<file path="src/rtl/hex_pkg.sv">
// rtl/hex_pkg.sv - shared constants for the multiplexed hex display driver
// Contents: digit count, index width, active-low segment codes for 0..F,
// blank code, and a helper that finds the most significant nonzero nibble.
package hex_pkg;

    localparam int NUM_DIGITS = 8;
    localparam int IDX_W      = 3;

    // Active-low segment codes, bit0=a .. bit6=g, indexed by nibble value.
    localparam logic [6:0] SEG_TABLE [16] = '{
        7'h40, 7'h79, 7'h24, 7'h30, 7'h19, 7'h12, 7'h02, 7'h78,
        7'h00, 7'h10, 7'h08, 7'h03, 7'h46, 7'h21, 7'h06, 7'h0E
    };

    localparam logic [6:0] SEG_BLANK = 7'h7F;

    // Index of the highest nonzero nibble; 0 when the word is all zeros so
    // that digit 0 is never treated as a leading zero.
    function automatic logic [IDX_W-1:0] msd_index(input logic [4*NUM_DIGITS-1:0] word);
        logic [IDX_W-1:0] r;
        r = '0;
        for (int k = 1; k < NUM_DIGITS; k++) begin
            if (word[4*k +: 4] != 4'h0) begin
                r = k[IDX_W-1:0];
            end
        end
        return r;
    endfunction

endpackage

</file>
<file path="src/rtl/hex_to_seg7.sv">
// rtl/hex_to_seg7.sv - combinational nibble to active-low 7-segment decoder
// Ports: nibble (4-bit value 0..F) -> seg_n (7-bit active-low, bit0=a .. bit6=g)
module hex_to_seg7
    import hex_pkg::*;
(
    input  logic [3:0] nibble,
    output logic [6:0] seg_n
);

    assign seg_n = SEG_TABLE[nibble];

endmodule

</file>
<file path="src/rtl/hex_scan_driver.sv">
// rtl/hex_scan_driver.sv - 8-digit multiplexed hex display scanner with tear-free updates
// Ports: clock, reset_n (async active-low); data_in/load_valid/load_ready word
// handshake into a one-entry pending register; blank_lz leading-zero suppression;
// seg_n (active-low segments), dig_sel_n (active-low one-hot digit enable),
// frame_done (one-cycle pulse after each full 8-digit scan).
module hex_scan_driver
    import hex_pkg::*;
#(
    parameter int CLK_DIV = 50000
) (
    input  logic                    clock,
    input  logic                    reset_n,
    input  logic [4*NUM_DIGITS-1:0] data_in,
    input  logic                    load_valid,
    output logic                    load_ready,
    input  logic                    blank_lz,
    output logic [6:0]              seg_n,
    output logic [NUM_DIGITS-1:0]   dig_sel_n,
    output logic                    frame_done
);

    localparam int              PW         = $clog2(CLK_DIV);
    localparam logic [PW-1:0]   PRESC_LAST = PW'(CLK_DIV - 1);
    localparam logic [IDX_W-1:0] IDX_LAST  = IDX_W'(NUM_DIGITS - 1);

    logic [PW-1:0]           presc, presc_nxt;
    logic [IDX_W-1:0]        idx, idx_nxt;
    logic [4*NUM_DIGITS-1:0] shown, shown_nxt;
    logic [4*NUM_DIGITS-1:0] pending;
    logic                    pend_full, pend_full_nxt;
    logic                    tick, boundary, load_fire;
    logic [3:0]              nibble;
    logic [6:0]              seg_code;
    logic                    lz_blank;
    logic [6:0]              seg_nxt;
    logic [NUM_DIGITS-1:0]   dig_nxt;

    assign load_ready = ~pend_full;

    // Outputs are computed from next-state values and registered, so the
    // registered seg_n/dig_sel_n always agree with the registered prescaler
    // and index while having no combinational path from any input.
    always_comb begin
        tick          = (presc == PRESC_LAST);
        boundary      = tick && (idx == IDX_LAST);
        presc_nxt     = tick ? '0 : presc + 1'b1;
        idx_nxt       = tick ? idx + 1'b1 : idx;
        load_fire     = load_valid && !pend_full;
        // The shown word only changes on the frame boundary, so no digit tears.
        shown_nxt     = (boundary && pend_full) ? pending : shown;
        pend_full_nxt = load_fire || (pend_full && !boundary);
        nibble        = shown_nxt[4*idx_nxt +: 4];
        lz_blank      = blank_lz && (idx_nxt > msd_index(shown_nxt));
        seg_nxt       = lz_blank ? SEG_BLANK : seg_code;
        // Blank cycle at prescaler 0 stops ghosting while the digit switches.
        dig_nxt       = (presc_nxt == '0) ? '1 : ~(NUM_DIGITS'(1) << idx_nxt);
    end

    hex_to_seg7 u_dec (
        .nibble (nibble),
        .seg_n  (seg_code)
    );

    always_ff @(posedge clock or negedge reset_n) begin
        if (!reset_n) begin
            presc      <= '0;
            idx        <= '0;
            shown      <= '0;
            pending    <= '0;
            pend_full  <= 1'b0;
            seg_n      <= SEG_BLANK;
            dig_sel_n  <= '1;
            frame_done <= 1'b0;
        end else begin
            presc      <= presc_nxt;
            idx        <= idx_nxt;
            shown      <= shown_nxt;
            pend_full  <= pend_full_nxt;
            if (load_fire) begin
                pending <= data_in;
            end
            seg_n      <= seg_nxt;
            dig_sel_n  <= dig_nxt;
            frame_done <= boundary;
        end
    end

endmodule
</file>
<file path="config.mk">
export PLATFORM = asap7
export DESIGN_NAME = hex_scan_driver
export DESIGN_NICKNAME = d
export VERILOG_FILES = /design/src/rtl/hex_pkg.sv /design/src/rtl/hex_to_seg7.sv /design/src/rtl/hex_scan_driver.sv
export SDC_FILE = /design/constraint.sdc
export NUM_CORES = 1
export LEC_CHECK = 0
export BUFFER_PORTS_ARGS = -buffer_cell BUFx2_ASAP7_75t_R
export CAP_MARGIN = 20
export CORE_MARGIN = 1
export CORE_UTILIZATION = 55
export CORNER = BC
export CTS_BUF_LIST = BUFx8_ASAP7_75t_R BUFx16f_ASAP7_75t_R
export DETAILED_ROUTE_END_ITERATION = 8
export PLACE_DENSITY = 0.76
export SKIP_LAST_GASP = 1
export SLEW_MARGIN = 20
export SYNTH_ARGS = -nofsm -noshare
export SYNTH_HDL_FRONTEND = slang
export SYNTH_SLANG_ARGS = --single-unit
</file>
<file path="constraint.sdc">
# times in ps, capacitances in fF
create_clock -name clock -period 390 [get_ports clock]
set_input_delay 0 -clock clock [delete_from_list [all_inputs] [get_ports clock]]
set_output_delay 0 -clock clock [all_outputs]
set_load 1 [all_outputs]
</file>
<file path="asap7_excerpts/config.mk">
# Some lines of asap7/config.mk
# The design's config.mk overrides what is set with ?=.
export DONT_USE_CELLS          = *x1p*_ASAP7* *xp*_ASAP7*
export DONT_USE_CELLS          += SDF* ICG*
export IO_PLACER_H             ?= M4
export IO_PLACER_V             ?= M5
export PLACE_DENSITY ?= 0.60
export MIN_ROUTING_LAYER       ?= M2
export MIN_CLK_ROUTING_LAYER   ?= M4
export MAX_ROUTING_LAYER       ?= M7
</file>
<file path="asap7_excerpts/tech.lef">
# Some lines of asap7/lef/asap7_tech_1x_201209.lef
LAYER M2
  TYPE ROUTING ;
  DIRECTION HORIZONTAL ;
  WIDTH 0.018 ;
  PITCH 0.045 0.036 ;
END M2
LAYER M3
  TYPE ROUTING ;
  DIRECTION VERTICAL ;
  PITCH 0.036 ;
  WIDTH 0.018 ;
END M3
LAYER M4
  TYPE ROUTING ;
  DIRECTION HORIZONTAL ;
  PITCH 0.048 ;
  WIDTH 0.024 ;
END M4
LAYER M5
  TYPE ROUTING ;
  DIRECTION VERTICAL ;
  PITCH 0.048 ;
  WIDTH 0.024 ;
END M5
LAYER M6
  TYPE ROUTING ;
  DIRECTION HORIZONTAL ;
  PITCH 0.064 ;
  WIDTH 0.032 ;
END M6
LAYER M7
  TYPE ROUTING ;
  DIRECTION VERTICAL ;
  PITCH 0.064 ;
  WIDTH 0.032 ;
  TYPE ROUTING ;
  DIRECTION VERTICAL ;
END M7
# Some lines of asap7/lef/asap7sc7p5t_28_R_1x_220121a.lef
SITE asap7sc7p5t
  CLASS CORE ;
  SIZE 0.054 BY 0.270 ;
END asap7sc7p5t
</file>
<file path="asap7_excerpts/setRC.tcl">
# Some lines of asap7/setRC.tcl
# kohm/um and fF/um, for estimates until the routed wires are extracted.
set_layer_rc -layer M2 -resistance 4.62311E-02 -capacitance 1.84542E-01
set_layer_rc -layer M3 -resistance 3.63251E-02 -capacitance 1.53955E-01
set_layer_rc -layer M4 -resistance 2.03083E-02 -capacitance 1.89434E-01
set_layer_rc -layer M5 -resistance 1.93005E-02 -capacitance 1.71593E-01
set_layer_rc -layer M6 -resistance 1.18619E-02 -capacitance 1.76146E-01
set_layer_rc -layer M7 -resistance 1.25311E-02 -capacitance 1.47030E-01
set_wire_rc -signal -resistance 3.23151E-02 -capacitance 1.73323E-01
set_wire_rc -clock -resistance 5.13971E-02 -capacitance 1.44549E-01
</file>
<file path="asap7_excerpts/cells.lib">
/* An excerpt, not the whole library; the values are those that the flow read. It holds, for a
   selection of cell families, the type with the most instances after synthesis of the first run.
   Some cells of the worst setup path after layout of the first run are included. Some of that
   path's arcs have their delay table, in full. Units and nominal conditions, the same in each file,
   are given once. Everything else is left out. */
/* asap7/lib/NLDM/asap7sc7p5t_AO_RVT_FF_nldm_211120.lib.gz */
library (asap7sc7p5t_AO_RVT_FF_nldm_211120) {
  delay_model : table_lookup;
  capacitive_load_unit (1,ff);
  leakage_power_unit : "1pW";
  time_unit : "1ps";
  voltage_unit : "1V";
  nom_temperature : 0;
  nom_voltage : 0.77;
  operating_conditions (PVT_0P77V_0C) {
    process : 1;
    temperature : 0;
    voltage : 0.77;
  }
  lu_table_template (delay_template_7x7_x1) {
    variable_1 : input_net_transition;
    variable_2 : total_output_net_capacitance;
  }
  cell (AO21x1_ASAP7_75t_R) {
    area : 0.08748;
    leakage_power () {
      value : 82.0151;
    }
    pin (Y) {
      direction : output;
      function : "(A1 * A2) + (B)";
      timing () {
        related_pin : "A2";
        timing_sense : positive_unate;
        timing_type : combinational;
        cell_rise (delay_template_7x7_x1) {
          index_1 ("5, 10, 20, 40, 80, 160, 320");
          index_2 ("0.72, 1.44, 2.88, 5.76, 11.52, 23.04, 46.08");
          values ( \
            "12.3905, 14.6609, 18.7278, 26.4243, 41.5564, 71.7318, 132", \
            "13.773, 16.0403, 20.1113, 27.8128, 42.9539, 73.1253, 133.401", \
            "15.9433, 18.2661, 22.3658, 30.0145, 45.1426, 75.31, 135.583", \
            "18.6427, 20.9522, 25.113, 32.9493, 48.1292, 78.3025, 138.572", \
            "22.2918, 24.644, 28.7704, 36.5386, 51.8416, 82.3442, 142.557", \
            "26.7957, 29.3292, 33.5759, 41.3537, 56.4963, 86.8103, 147.537", \
            "31.6977, 34.6586, 39.2014, 47.1008, 62.3716, 92.7601, 153.257" \
          );
        }
      }
    }
    pin (A1) {
      direction : input;
      capacitance : 0.620008;
      rise_capacitance : 0.620008;
      fall_capacitance : 0.611597;
    }
    pin (A2) {
      direction : input;
      capacitance : 0.634173;
      rise_capacitance : 0.634173;
      fall_capacitance : 0.634001;
    }
    pin (B) {
      direction : input;
      capacitance : 0.634463;
      rise_capacitance : 0.626818;
      fall_capacitance : 0.634463;
    }
  }
}
/* asap7/lib/NLDM/asap7sc7p5t_INVBUF_RVT_FF_nldm_220122.lib.gz */
library (asap7sc7p5t_INVBUF_RVT_FF_nldm_211120) {
  lu_table_template (delay_template_7x7_x1) {
    variable_1 : input_net_transition;
    variable_2 : total_output_net_capacitance;
  }
  cell (BUFx3_ASAP7_75t_R) {
    area : 0.08748;
    pin (Y) {
      direction : output;
      function : "A";
      timing () {
        related_pin : "A";
        timing_sense : positive_unate;
        timing_type : combinational;
        cell_fall (delay_template_7x7_x1) {
          index_1 ("5, 10, 20, 40, 80, 160, 320");
          index_2 ("1.44, 2.88, 5.76, 11.52, 23.04, 46.08, 92.16");
          values ( \
            "12.1753, 13.7857, 16.5021, 21.2998, 30.376, 48.2728, 83.9723", \
            "13.7892, 15.4008, 18.1104, 22.91, 31.9999, 49.9048, 85.5989", \
            "16.8735, 18.4813, 21.196, 26.0084, 35.091, 52.977, 88.6855", \
            "21.4569, 23.1935, 26.0286, 30.9357, 40.0614, 57.9568, 93.6266", \
            "27.9178, 29.7985, 32.795, 37.8172, 47.0131, 64.9496, 100.498", \
            "36.7644, 38.8452, 42.1467, 47.4446, 56.6964, 74.5096, 110.114", \
            "49.6091, 51.953, 55.6697, 61.3955, 71.0156, 88.8578, 124.479" \
          );
        }
      }
    }
    pin (A) {
      direction : input;
      capacitance : 0.693513;
      rise_capacitance : 0.693366;
      fall_capacitance : 0.693513;
    }
  }
  cell (INVx1_ASAP7_75t_R) {
    area : 0.04374;
    leakage_power () {
      value : 32.6162;
    }
    pin (Y) {
      direction : output;
      function : "!A";
    }
    pin (A) {
      direction : input;
      capacitance : 0.683716;
      rise_capacitance : 0.683678;
      fall_capacitance : 0.683716;
    }
  }
}
/* asap7/lib/NLDM/asap7sc7p5t_SEQ_RVT_FF_nldm_220123.lib */
library (asap7sc7p5t_SEQ_RVT_FF_nldm_220123) {
  cell (DFFASRHQNx1_ASAP7_75t_R) {
    area : 0.37908;
    leakage_power () {
      value : 190.671;
    }
    pin (QN) {
      direction : output;
      function : "IQN";
    }
    pin (CLK) {
      direction : input;
      capacitance : 0.503152;
      rise_capacitance : 0.503152;
      fall_capacitance : 0.502958;
    }
    pin (D) {
      direction : input;
      capacitance : 0.623429;
      rise_capacitance : 0.623429;
      fall_capacitance : 0.620511;
    }
    pin (RESETN) {
      direction : input;
      capacitance : 0.802909;
      rise_capacitance : 0.802909;
      fall_capacitance : 0.800303;
    }
    pin (SETN) {
      direction : input;
      capacitance : 1.16446;
      rise_capacitance : 1.16211;
      fall_capacitance : 1.16446;
    }
    ff (IQN,IQNN) {
      clear : "!SETN";
      clocked_on : "CLK";
      next_state : "!D";
      preset : "!RESETN";
    }
  }
}
</file>
Yosys cells after proc, flatten, opt, wreduce, memory -nomap -nowiden
Memory sizes are Yosys's and may differ from the RTL's.
Cells that the tools add are included.

storage, ports and cells
  flip-flop bits (word level) = 100
  RAM bits = 0
  word-level logic and storage cells = 50
  output and inout port bits = 17
  latch bits = 0
  memories = 1
  input bits = 36
  ROM bits = 112

operators by class
  muxes and demuxes = 14
  reductions and logical operators = 16
  divide/modulo/power cells = 0
  add/sub/neg operators = 2
  $lt $le $gt $ge = 2
  shift operators = 2
  $mul = 0
  bitwise logic cells = 3
  eq/ne operators = 2

memory list
  memory           words  bits a word  rd ports  clocked after Yosys merged registers in  wr ports  RTL line           RTL
  (no name shown)  16     7            1         0                                        0         hex_to_seg7.sv:10  assign seg_n = SEG_TABLE[nibble];

operators with widths
  cell                     count
  $mux W32                 1
  $shiftx A32 B6 Y4        1
  $reduce_bool A4 Y1       7
  $mux W7                  3
  $mux W3                  6
  $add A16 B1 Y16 const B  1
  $eq A16 B16 Y1 const B   1
  $logic_not A16 Y1        1
  $mux W16                 1
  $mux W8                  1
  $not A8 Y8               1
  $shl A1 B3 Y8 const A    1
  $ge A5 B5 Y1 const B     1
  $logic_and A1 B1 Y1      5
  $not A4 Y5               1
  $add A3 B1 Y3 const B    1
  $eq A3 B3 Y1 const B     1
  $gt A3 B3 Y1             1
  $logic_not A1 Y1         2
  $mux W2                  1
  $logic_or A1 B1 Y1       1
  $mux W1                  1
  $not A1 Y1               1

Depth between registers and ports, before layout
Gate-level depths: netlist of the first run.

  depth after elaboration = 15
  gate-level depth with buffers = 12
  mapped depth without buffers = 10

Hierarchy
Synthesis of the first run repeated with hierarchy kept, for this count alone.

unflattened totals
  cell total of the unflattened synthesis = 443
  area, all modules = 71.500 µm²

by module, submodules not included
  module           sequential area each (µm²)  area an instance (µm²)  times used  cells each
  hex_scan_driver  37.908                      67.928                  1           408
  hex_to_seg7      0.000                       3.572                   1           35

Least setup slack after synthesis of the first run
Ideal clock, no wire load.

  path type = register to register
  start point = register presc[0]
  end point = register seg_n[4]
  library setup time = 14.9 ps
  stages on the path, launching flop included = 11
  data required time = 375.1 ps
  period minus slack after synthesis = 324.5 ps
  data arrival time = 309.6 ps
  path slack = 65.5 ps
  buffers on the path = 1
  path through = DFFASRHQNx1 OR4x2 OR4x2 BUFx6f OR5x1 OA21x2 OR4x1 OR5x1 AOI211x1 OA211x2 AO221x2

on the way
  elaborated cells between the ends (all ways) = 27
  classes of those cells = 1 x order compare; 1 x eq/ne; 1 x shift; 12 x mux; 1 x bitwise; 10 x reduce/logical; 1 x memory

RTL lines
  what                                                    RTL line               RTL
  start: declaration                                      hex_scan_driver.sv:26  logic [PW-1:0] presc, presc_nxt;
  start signal: assignment                                hex_scan_driver.sv:75  presc <= presc_nxt;
  $eq A16 B16 Y1 (*)                                      hex_scan_driver.sv:44  tick = (presc == PRESC_LAST);
  $logic_and A1 B1 Y1 (*)                                 hex_scan_driver.sv:45  boundary = tick && (idx == IDX_LAST);
  $logic_and A1 B1 Y1 (*)                                 hex_scan_driver.sv:50  shown_nxt = (boundary && pend_full) ? pending : shown;
  $mux W32 (*)                                            hex_scan_driver.sv:50
  via shown_nxt[16]                                       hex_scan_driver.sv:28  logic [4*NUM_DIGITS-1:0] shown, shown_nxt;
  branches (longest 7 deep; another with $mem_v2 Z16 W7)  -
  $mux W7 (*)                                             hex_scan_driver.sv:54  seg_nxt = lz_blank ? SEG_BLANK : seg_code;
  via seg_nxt[4]                                          hex_scan_driver.sv:35  logic [6:0] seg_nxt;
  end signal: assignment                                  hex_scan_driver.sv:82  seg_n <= seg_nxt;
  end: declaration                                        hex_scan_driver.sv:17  output logic [6:0] seg_n,

Mark *: on every way through the listed nets, which the timed path passes. The select of a mux whose other input is x is not followed.
A chain may end at the register's enable or synchronous reset.

Final worst setup path of the first run
  start point = register presc[1]
  end point = register seg_n[1]

on the way
  longest elaborated chain between the ends = 15
  elaborated cells between the ends (all ways) = 27
  classes of those cells = 1 x order compare; 1 x eq/ne; 1 x shift; 12 x mux; 1 x bitwise; 10 x reduce/logical; 1 x memory

ends and longest elaborated chain
  what                                                     RTL line
  $eq A16 B16 Y1 (*)                                       hex_scan_driver.sv:44
  branches (longest 13 deep; another with $mem_v2 Z16 W7)  -
  $mux W7 (*)                                              hex_scan_driver.sv:54
  via seg_nxt[1]                                           hex_scan_driver.sv:35

Marks and branches as above.

Cells and area after synthesis of the first run, for the excerpt's cell types
instances and area
  cell type         count  area (µm²)
  DFFASRHQNx1       100    37.908
  INVx1             72     3.149
  AO21x1            47     4.112
  BUFx3             2      0.175
  other types (45)  290    31.843
  all cells         511    77.187

Worst setup path after layout of the first run, arc by arc
With extracted wires. A load is pins plus wire; the timer also models wire resistance, so a delay can differ from the table's value at that load.

start of the path
  path type = register to register
  clock arrival at the launching flip-flop = 42.5 ps

arc by arc
  cell type    timing arc  edges       wire delay to the input (ps)  input transition (ps)  fanout  load (fF)  cell delay (ps)  output arrival (ps)
  DFFASRHQNx1  CLK->QN     rise->fall  0.0                           14.3                   4       4.00       53.2             95.6
  OR4x2        C->Y        fall->fall  0.1                           33.5                   5       4.84       42.5             138.3
  OR4x2        C->Y        fall->fall  0.6                           22.6                   2       1.71       34.8             173.7
  BUFx3        A->Y        fall->fall  0.2                           12.7                   15      11.28      22.5             196.4
  OR4x1        B->Y        fall->fall  1.4                           24.0                   9       6.08       43.5             241.3
  AO32x1       A2->Y       fall->fall  1.0                           38.0                   1       0.72       27.2             269.5
  AO221x1      B1->Y       fall->fall  0.1                           9.0                    1       1.42       22.3             291.9
  OAI22x1      B2->Y       fall->rise  0.1                           12.5                   12      11.22      37.8             329.8
  AND2x2       B->Y        rise->rise  1.2                           75.7                   2       1.53       26.4             357.4
  AO21x1       A2->Y       rise->rise  0.1                           10.3                   1       0.68       13.7             371.2
  AO221x2      B1->Y       rise->rise  0.1                           8.1                    1       0.65       20.1             391.4

at the end point
  data arrival time = 391.5 ps
  data required time = 418.7 ps
  path slack = 27.3 ps

==> results of run 1 <==
## critical path, delay by kind of cell (launching register included)
kind / cells / cell delay (ps)
buffers and inverters: 1 / 22
and+or+nand+nor: 4 / 147
AOI/OAI and AO/OA: 5 / 121
DFF: 1 / 53
## per-stage QoR
step,total power [mW],hold WS [ps]
final,0.617,-6.99
after global routing,0.635,1.99
after CTS,0.618,3.92
after detailed placement,0.348,15.0
after global placement,0.347,14.8
after floorplan,0.327,-25.8
## flip-flops by register name, summed over array words and instances, names as in the netlist
name        flops
presc          16
pend_full       1
frame_done      1
dig_sel_n       8
idx             3
pending        32
seg_n           7
shown          32
## where the power goes
group / switching, mW / leakage [nW] / internal [mW]
Clock: 0.137 / 1.73 / 0.114
Combinational: 0.0375 / 36.9 / 0.0403
Sequential: 0.0131 / 10.8 / 0.276
Total: 0.188 / 49.5 / 0.429
## final cells by class
| class | count | area (um2) |
|---|---|---|
| tie cells | 100 | 4.37 |
| inverters | 74 | 3.30 |
| flip-flops and latches | 100 | 37.9 |
| clock inverters | 7 | 0.525 |
| repair buffers | 164 | 12.3 |
| multi-input cells | 303 | 32.7 |
| clock buffers | 9 | 1.57 |
| fillers | 684 | 41.5 |
| well taps | 86 | 2.51 |
## logic make-up after synthesis
group,Yosys count,share of synthesized area
adders and majority gates,1,0.00170
DFF,100,0.491
other,1,0.000567
AOI/OAI and AO/OA,147,0.216
buffers and inverters,107,0.0844
and+or+nand+nor,143,0.181
xor gates and xnor gates,12,0.0253
## what timing repair did
action,4_1_cts,5_1_grt
hold buffers,97,0
hold endpoints to repair,65,0
setup buffers,0,0
## cells in the mapped netlist, drive strengths merged, types with 2 or more instances
cell,count
NAND2,13
AND5,3
OAI22,3
AO22,2
DFFASRHQN,100
XNOR2,8
AOI21,17
AO21,49
OR5,15
OR4,15
OAI21,3
AND3,20
NOR2,28
AOI22,3
OR3,13
OA21,35
BUF,33
AND4,6
AO221,10
AND2,21
OA33,8
AO32,9
OR2,8
INV,74
XOR2,4
AOI221,4
## worst max path at each step
| stage | start | endpoint | slack, ps | cells past startpoint |
|---|---|---|---|---|
| 2_1_floorplan | presc[0]$_DFF_PN0_ | seg_n[4]$_DFF_PN1_ | 66 | 10 |
| 3_3_place_gp | presc[1]$_DFF_PN0_ | seg_n[1]$_DFF_PN1_ | 42 | 10 |
| 3_5_place_dp | presc[1]$_DFF_PN0_ | seg_n[1]$_DFF_PN1_ | 34 | 10 |
| 4_1_cts | presc[1]$_DFF_PN0_ | seg_n[1]$_DFF_PN1_ | 31 | 10 |
| 5_1_grt | presc[1]$_DFF_PN0_ | seg_n[1]$_DFF_PN1_ | 21 | 10 |
| 6_report | presc[1]$_DFF_PN0_ | seg_n[1]$_DFF_PN1_ | 27 | 10 |
## per-layer routing
metal / share of wire / track usage / vias up
M1: - / - / 2167
M2: 0.33 / 0.229 / 3202
M3: 0.53 / 0.219 / 423
M4: 0.096 / 0.0227 / 54
M5: 0.038 / 0.0391 / 0
M6: 0 / 0 / 0
M7: 0 / 0 / -
==> flow_summary.json, run 1 <==
{
  "status": "complete, but fails checks",
  "violations": "negative hold slack",
  "yosys-top-cells-area": "DFFASRHQNx1 (49%), AO21x1 (5.3%), OA21x2 (4.6%), INVx1 (4.1%), NOR2x1 (3.2%)",
  "startpoint_type": "flip-flop",
  "tns_ps": 0,
  "drc_errors": 0,
  "setup_violations": 0,
  "cts.sink_count": 100,
  "postSynthRegisterBits": 100,
  "insertion_delay_ps": 43,
  "avgSynthCellArea_um2": 0.151,
  "r2r-start": "presc[1]$_DFF_PN0_",
  "dp_cells": 730,
  "placement.io_buffers": 52,
  "slew_violations": 0,
  "grt_max_degree": 50,
  "nets": 788,
  "start_util": 0.565,
  "period_needed_ps": 363,
  "fin_ws_ps": 27.3,
  "cts_inserted_buffers": 9,
  "syn_to_final_growth_pct": 23.3,
  "slew_headroom": 0.360,
  "first_iter_violations": 150,
  "core_area_um2": 137,
  "min_path_type": "in2async",
  "num_rows": 43,
  "h-tree-depth": 3,
  "grt_usage": 0.104,
  "cts_resized": 0,
  "required_ps": 419,
  "grt_pass1_wl_mm": 2.58,
  "placed_cell_area_um2": 86.0,
  "viasPerCell": 6.93,
  "clock_path_buffers": 2,
  "ys_warn_count": 1,
  "grt_pass1_vias": 5460,
  "dp_slack_ps": 34.4,
  "hold_slack_ps": -6.99,
  "p_leak_nw": 49.5,
  "reg2reg_slack_ps": 27,
  "synthCells": 511,
  "cts_root_buf": "BUFx8",
  "dieArea_um2": 192,
  "netlist.area_leader.share": 0.491,
  "clk_pin_slew_ps": 14,
  "synth_flop_cell": "DFFASRHQNx1",
  "crit_type": "reg2reg",
  "crit_path_top_delay_cell": "DFFASRHQNx1",
  "stdcell_area_um2": 95.2,
  "wl_per_cell_um": 1.89,
  "layout_common_cells": "BUFx2 (149), DFFASRHQNx1 (100), TIEHIx1 (100)",
  "worst_ep_arrival_time_ps": 391,
  "drt_wl_total_mm": 1.60,
  "drtAntennaViolNets": 0,
  "syn_area_um2": 77.2,
  "fmax_ghz": 2.76,
  "gp_congestion": 0.584,
  "ios": 53,
  "cp-end-kind": "flip-flop",
  "wl_m4_um": 153,
  "m2_length_um": 530,
  "drive_gt1_frac": 0.375,
  "hpwl_mm": 1.10,
  "fin_crit_sh": 0.930,
  "ys_types": 49,
  "slowest_delay_ps": 53,
  "r2r-end": "seg_n[1]$_DFF_PN1_",
  "dr_wl_m3_um": 852,
  "finClkSkew_ps": 3.40,
  "gr-total-overflow": 0,
  "cp_cell_sequence": "OR4x2, OR4x2, BUFx3, OR4x1, AO32x1, AO221x1, OAI22x1, AND2x2, AO21x1, AO221x2",
  "cp_common_cell": "OR4x2",
  "mostFrequentLayoutCell": "BUFx2",
  "r2r_cells": 10,
  "firstDrtPassIters": 4,
  "cts_tree": "done",
  "die_h_um": 13.8,
  "path_max_fanout": 15,
  "yosys.area.top_type": "DFFASRHQNx1",
  "synth-seq-area-share": 0.491,
  "cap_violations": 0,
  "worst_pin_slew_ps": 205,
  "ir_worst_vdd_v": 0.00381,
  "die_w_um": 13.8,
  "n_antenna_cell": 0,
  "power.density_nw_per_um2": 6480,
  "rsz0062_at_grt": "no",
  "final_core_util": 0.697,
  "fin_cells": 843,
  "finalHoldViolations": 3,
  "vias": 5846,
  "async_flop_share": 1.00
}
No activity file was read; power rests on OpenSTA's default activity.
==> inputs of run 2 (changes only) <==
Settings changed: CORE_MARGIN 1 to 0.5.
==> run 2 against run 1 <==
The flow still finishes with violations (negative hold slack). Clock power is 9.2% higher. Clock-buffer cell count grew 3. Critical path depth did not move. Die area fell by 14%. Combinational power fell by 0.5%. Setup slack got worse by 1.5 ps. First-iteration DRC count increased by 57%. Critical endpoint unchanged.
==> flow_summary.json, run 2 (synthesis gave the netlist of run 1 again) <==
{
  "cts_root_buf": "BUFx8",
  "hold_slack_ps": -1.11,
  "gr-total-overflow": 0,
  "tns_ps": 0,
  "drive_gt1_frac": 0.372,
  "syn_to_final_growth_pct": 23.3,
  "drt_wl_total_mm": 1.54,
  "grt_pass1_vias": 5350,
  "num_rows": 43,
  "violations": "negative hold slack",
  "p_total_mw": 0.641,
  "cp-end-kind": "flip-flop",
  "setup_violations": 0,
  "core_area_um2": 137,
  "cts.sink_count": 100,
  "min_path_type": "in2async",
  "dr_wl_m3_um": 833,
  "worst_pin_slew_ps": 221,
  "fillCellCount": 656,
  "clk_pin_slew_ps": 14,
  "wl_per_cell_um": 1.84,
  "n_antenna_cell": 0,
  "p_leak_nw": 49.3,
  "firstDrtPassIters": 4,
  "dieArea_um2": 165,
  "start_util": 0.565,
  "final_core_util": 0.696,
  "grt_pass1_wl_mm": 2.52,
  "fmax_ghz": 2.75,
  "crit_type": "reg2reg",
  "h-tree-depth": 3,
  "cap_violations": 0,
  "reg2reg_slack_ps": 26,
  "die_h_um": 12.8,
  "hpwl_mm": 1.06,
  "endpoint": "seg_n[1]$_DFF_PN1_",
  "cts_tree": "done",
  "path_max_fanout": 15,
  "worst_ep_arrival_time_ps": 392,
  "vias": 5855,
  "first_iter_violations": 236,
  "drtAntennaViolNets": 0,
  "clock_path_buffers": 2,
  "viasPerCell": 6.98,
  "grt_usage": 0.120,
  "ios": 53,
  "cts_resized": 0,
  "reg.largest.list": "pending: 32 flops, shown: 32 flops, presc: 16 flops",
  "r2r-end": "seg_n[1]$_DFF_PN1_",
  "status": "complete, but fails checks",
  "dp_cells": 727,
  "die_w_um": 12.8,
  "slew_violations": 0,
  "mostFrequentLayoutCell": "BUFx2",
  "ir_worst_vdd_v": 0.00381,
  "stdcell_area_um2": 95.1,
  "wl_m4_um": 155,
  "r2r_cells": 10,
  "placed_cell_area_um2": 85.8,
  "crit_path_start": "presc[0]$_DFF_PN0_",
  "grt_max_degree": 62,
  "r2r-start": "presc[0]$_DFF_PN0_",
  "nets": 784,
  "drc_errors": 0,
  "finClkSkew_ps": 3.47,
  "required_ps": 418,
  "placement.io_buffers": 52,
  "layout_common_cells": "BUFx2 (148), DFFASRHQNx1 (100), TIEHIx1 (100)",
  "finalHoldViolations": 1,
  "fin_cells": 839,
  "postCtsSetupRepairBufs": 0,
  "startpoint_type": "flip-flop",
  "fin_crit_sh": 0.934,
  "period_needed_ps": 364,
  "cts_inserted_buffers": 9,
  "rsz0062_at_grt": "no",
  "power.density_nw_per_um2": 6730,
  "m2_length_um": 518,
  "insertion_delay_ps": 43,
  "gp_congestion": 0.615,
  "slew_headroom": 0.311
}
-- run 2: changes by cell type in the layout (fill, tap and decap cells not counted) --
cell / previous run / this run
INVx2: 3 / 2
INVx3: 0 / 1
BUFx2: 149 / 148
BUFx8: 9 / 12
INVx4: 4 / 1
BUFx3: 13 / 10
-- run 2: worst min path at each step --
stage                            from                 endpoint  slack (ps)  cells past startpoint
after global placement     data_in[6]   pending[6]$_DFFE_PN0P_          15                      2
after detailed placement   data_in[6]   pending[6]$_DFFE_PN0P_          15                      2
after global routing      data_in[26]  pending[26]$_DFFE_PN0P_           4                      5
after floorplan               reset_n   dig_sel_n[0]$_DFF_PN1_         -26                      0
after CTS                     reset_n  pending[16]$_DFFE_PN0P_           3                      1
final                         reset_n  pending[16]$_DFFE_PN0P_          -1                      1
-- run 2: critical path: stages, from the launching register on --
cell,delay (ps)
DFFASRHQNx1,56
OR4x2,43
OR4x2,35
BUFx3,22
OR4x1,43
AO32x1,27
AO221x1,22
OAI22x1,37
AND2x2,26
AO21x1,13
AO221x2,20
-- run 2: area by class of cell --
type	instances	area [um2]	share of cell area
clock inverters	4	0.277	0.00291
tie cells	100	4.37	0.0460
multi-input cells	303	32.7	0.344
inverters	74	3.30	0.0346
repair buffers	160	12.0	0.126
well taps	86	2.51	0.0264
flip-flops and latches	100	37.9	0.398
clock buffers	12	2.10	0.0221
-- run 2: what timing repair did --
action,CTS,global route
endpoints found under the setup margin,0,0
hold buffers,96,0
endpoints found under the hold margin,33,0
-- run 2: routing by layer --
metal  GRT usage  vias up  part of all wire
M7             0        -                 0
M6             0        0                 0
M5        0.0346        0             0.024
M4        0.0219       51              0.10
M3         0.253      418              0.54
M2         0.280     3227              0.34
M1             -     2159                 -
-- run 2: where the power goes --
part | switching, mW | internal (mW) | leakage, nW | total [mW]
combinational | 0.0373 | 0.0401 | 36.4 | 0.0775
clock | 0.131 | 0.143 | 2.01 | 0.274
sequential | 0.0130 | 0.276 | 10.8 | 0.289
-- run 2: stage by stage --
| stage | hold slack [ps] | worst slack (ps) |
|---|---|---|
| final | -1.11 | 25.8 |
| after CTS | 2.55 | 29.2 |
| after global placement | 14.8 | 38.9 |
| after detailed placement | 15.1 | 32.8 |
| after global routing | 4.06 | 19.0 |
| after floorplan | -25.8 | 65.5 |
==> inputs of run 3 (changes only) <==
Settings changed: CORE_UTILIZATION 55 to 60, PLACE_DENSITY 0.76 to 0.82.
==> run 3 against run 2 <==
The run now ends clean. Non-clock buffer count up 1. Via count up 0.22%. Register-to-register slack worse by 4 ps. Cell area down 0.29%. Clock-buffer cell count down 2. Fmax down 1.1%. Routed wire length up 1.9%. Flip-flop and latch count unchanged. First-iteration DRC count up 10%. Critical path type unchanged. Critical endpoint unchanged. Largest cell class unchanged. Largest power group unchanged.
==> flow_summary.json, run 3 (synthesis gave the netlist of run 1 again) <==
{
  "status": "complete, no violations",
  "critPathTopFamily": "simple AND/OR/NAND/NOR gates",
  "finalHoldViolations": 0,
  "min_path_type": "in2async",
  "dr_wl_m3_um": 865,
  "rsz0062_at_grt": "no",
  "drive_gt1_frac": 0.374,
  "ir_worst_vdd_v": 0.00660,
  "layout_common_cells": "BUFx2 (150), DFFASRHQNx1 (100), TIEHIx1 (100)",
  "fmax_ghz": 2.72,
  "path_max_fanout": 15,
  "cp_num_buf_inv": 1,
  "drc_errors": 0,
  "worst_pin_slew_ps": 173,
  "ios": 53,
  "wl_per_cell_um": 1.88,
  "fillCellCount": 585,
  "tns_ps": 0,
  "dieArea_um2": 152,
  "cts_tree": "done",
  "num_rows": 41,
  "p_leak_nw": 49.0,
  "cp_common_cell": "OR4x2",
  "cap_violations": 0,
  "slowest_delay_ps": 57,
  "gr-total-overflow": 0,
  "die_h_um": 12.3,
  "h-tree-depth": 3,
  "cts_inserted_buffers": 9,
  "startpoint_type": "flip-flop",
  "drtAntennaViolNets": 0,
  "grt_pass1_vias": 5292,
  "dp_cells": 722,
  "setup_violations": 0,
  "start_util": 0.618,
  "cts_root_buf": "BUFx8",
  "hpwl_mm": 1.04,
  "grt_usage": 0.131,
  "viasPerCell": 7.02,
  "reg2reg_slack_ps": 22,
  "p_total_mw": 0.628,
  "r2r_cells": 10,
  "fin_crit_sh": 0.944,
  "power.density_nw_per_um2": 6620,
  "syn_to_final_growth_pct": 22.9,
  "slew_headroom": 0.461,
  "placement.io_buffers": 52,
  "mostFrequentLayoutCell": "BUFx2",
  "worst_ep_arrival_time_ps": 396,
  "fin_cells": 836,
  "grt_max_degree": 57,
  "crit_path_top_delay_cell": "DFFASRHQNx1",
  "drt_wl_total_mm": 1.57,
  "m2_length_um": 516,
  "clk_pin_slew_ps": 18,
  "required_ps": 418,
  "cp-end-kind": "flip-flop",
  "r2r-start": "presc[0]$_DFF_PN0_",
  "period_needed_ps": 368,
  "worst-path-stages": 10,
  "insertion_delay_ps": 45,
  "endpoint": "seg_n[1]$_DFF_PN1_",
  "grt_pass1_wl_mm": 2.52,
  "die_w_um": 12.3,
  "nets": 785,
  "first_iter_violations": 260,
  "finClkSkew_ps": 5.17,
  "r2r-end": "seg_n[1]$_DFF_PN1_",
  "firstDrtPassIters": 4,
  "cts.sink_count": 100,
  "slew_violations": 0,
  "clock_path_buffers": 2,
  "crit_type": "reg2reg",
  "n_antenna_cell": 0,
  "crit_path_start": "presc[0]$_DFF_PN0_",
  "reg.largest.list": "pending: 32 flops, shown: 32 flops, presc: 16 flops",
  "vias": 5868,
  "cp_cell_sequence": "OR4x2, OR4x2, BUFx3, OR4x1, AO32x1, AO221x1, OAI22x1, AND2x2, AO21x1, AO221x2",
  "core_area_um2": 125,
  "gp_congestion": 0.567,
  "wl_m4_um": 159
}
==> run 3: cell count changes in the layout (fill, tap and decap cells not counted), sizes merged <==
cell / before / now
INV: 78 / 80
BUF: 172 / 171
==> run 3: routing by layer <==
layer | GRT usage | part of all wire
M2 | 0.304 | 0.33
M3 | 0.281 | 0.55
M4 | 0.0241 | 0.10
M5 | 0.0342 | 0.020
M6 | 0 | 0.00064
M7 | 0 | 0
==> run 3: repair_timing <==
action | in CTS | in global routing
gates resized for setup | 0 | 0
setup endpoints to repair | 0 | 0
hold buffers | 98 | 0
hold endpoints to repair | 62 | 0
setup buffers | 0 | 0
==> run 3: how the worst min path moves through the flow <==
stage	from	endpoint	depth (start not counted)
2_1_floorplan	reset_n	dig_sel_n[0]$_DFF_PN1_	0
3_3_place_gp	data_in[4]	pending[4]$_DFFE_PN0P_	2
3_5_place_dp	data_in[25]	pending[25]$_DFFE_PN0P_	2
4_1_cts	reset_n	shown[1]$_DFF_PN0_	2
5_1_grt	reset_n	shown[1]$_DFF_PN0_	2
6_report	reset_n	idx[2]$_DFF_PN0_	2
==> run 3: final cells by class <==
cell class / instances / area (um2) / area share
repair buffers: 161 / 12.0 / 0.126
clock buffers: 10 / 1.75 / 0.0184
multi-input cells: 303 / 32.7 / 0.345
well taps: 82 / 2.39 / 0.0252
flip-flops and latches: 100 / 37.9 / 0.400
inverters: 74 / 3.30 / 0.0347
clock inverters: 6 / 0.467 / 0.00492
tie cells: 100 / 4.37 / 0.0461
==> run 3: where the power goes <==
| part | internal (mW) | leakage [nW] | switching (mW) |
|---|---|---|---|
| Sequential | 0.275 | 10.8 | 0.0130 |
| Clock | 0.124 | 1.85 | 0.137 |
| Combinational | 0.0402 | 36.3 | 0.0385 |
| Total | 0.440 | 49.0 | 0.188 |
==> run 3: stage by stage <==
stage	util	cell area (um2)	hold slack, ps	setup slack, ps
2_1_floorplan	-	81.5	-25.8	65.5
3_3_place_gp	0.684	85.5	14.8	40.8
3_5_place_dp	0.684	85.5	15.0	35.5
4_1_cts	0.759	94.9	0.337	30.8
5_1_grt	0.759	94.9	4.59	16.7
6_report	0.759	94.9	3.93	21.8
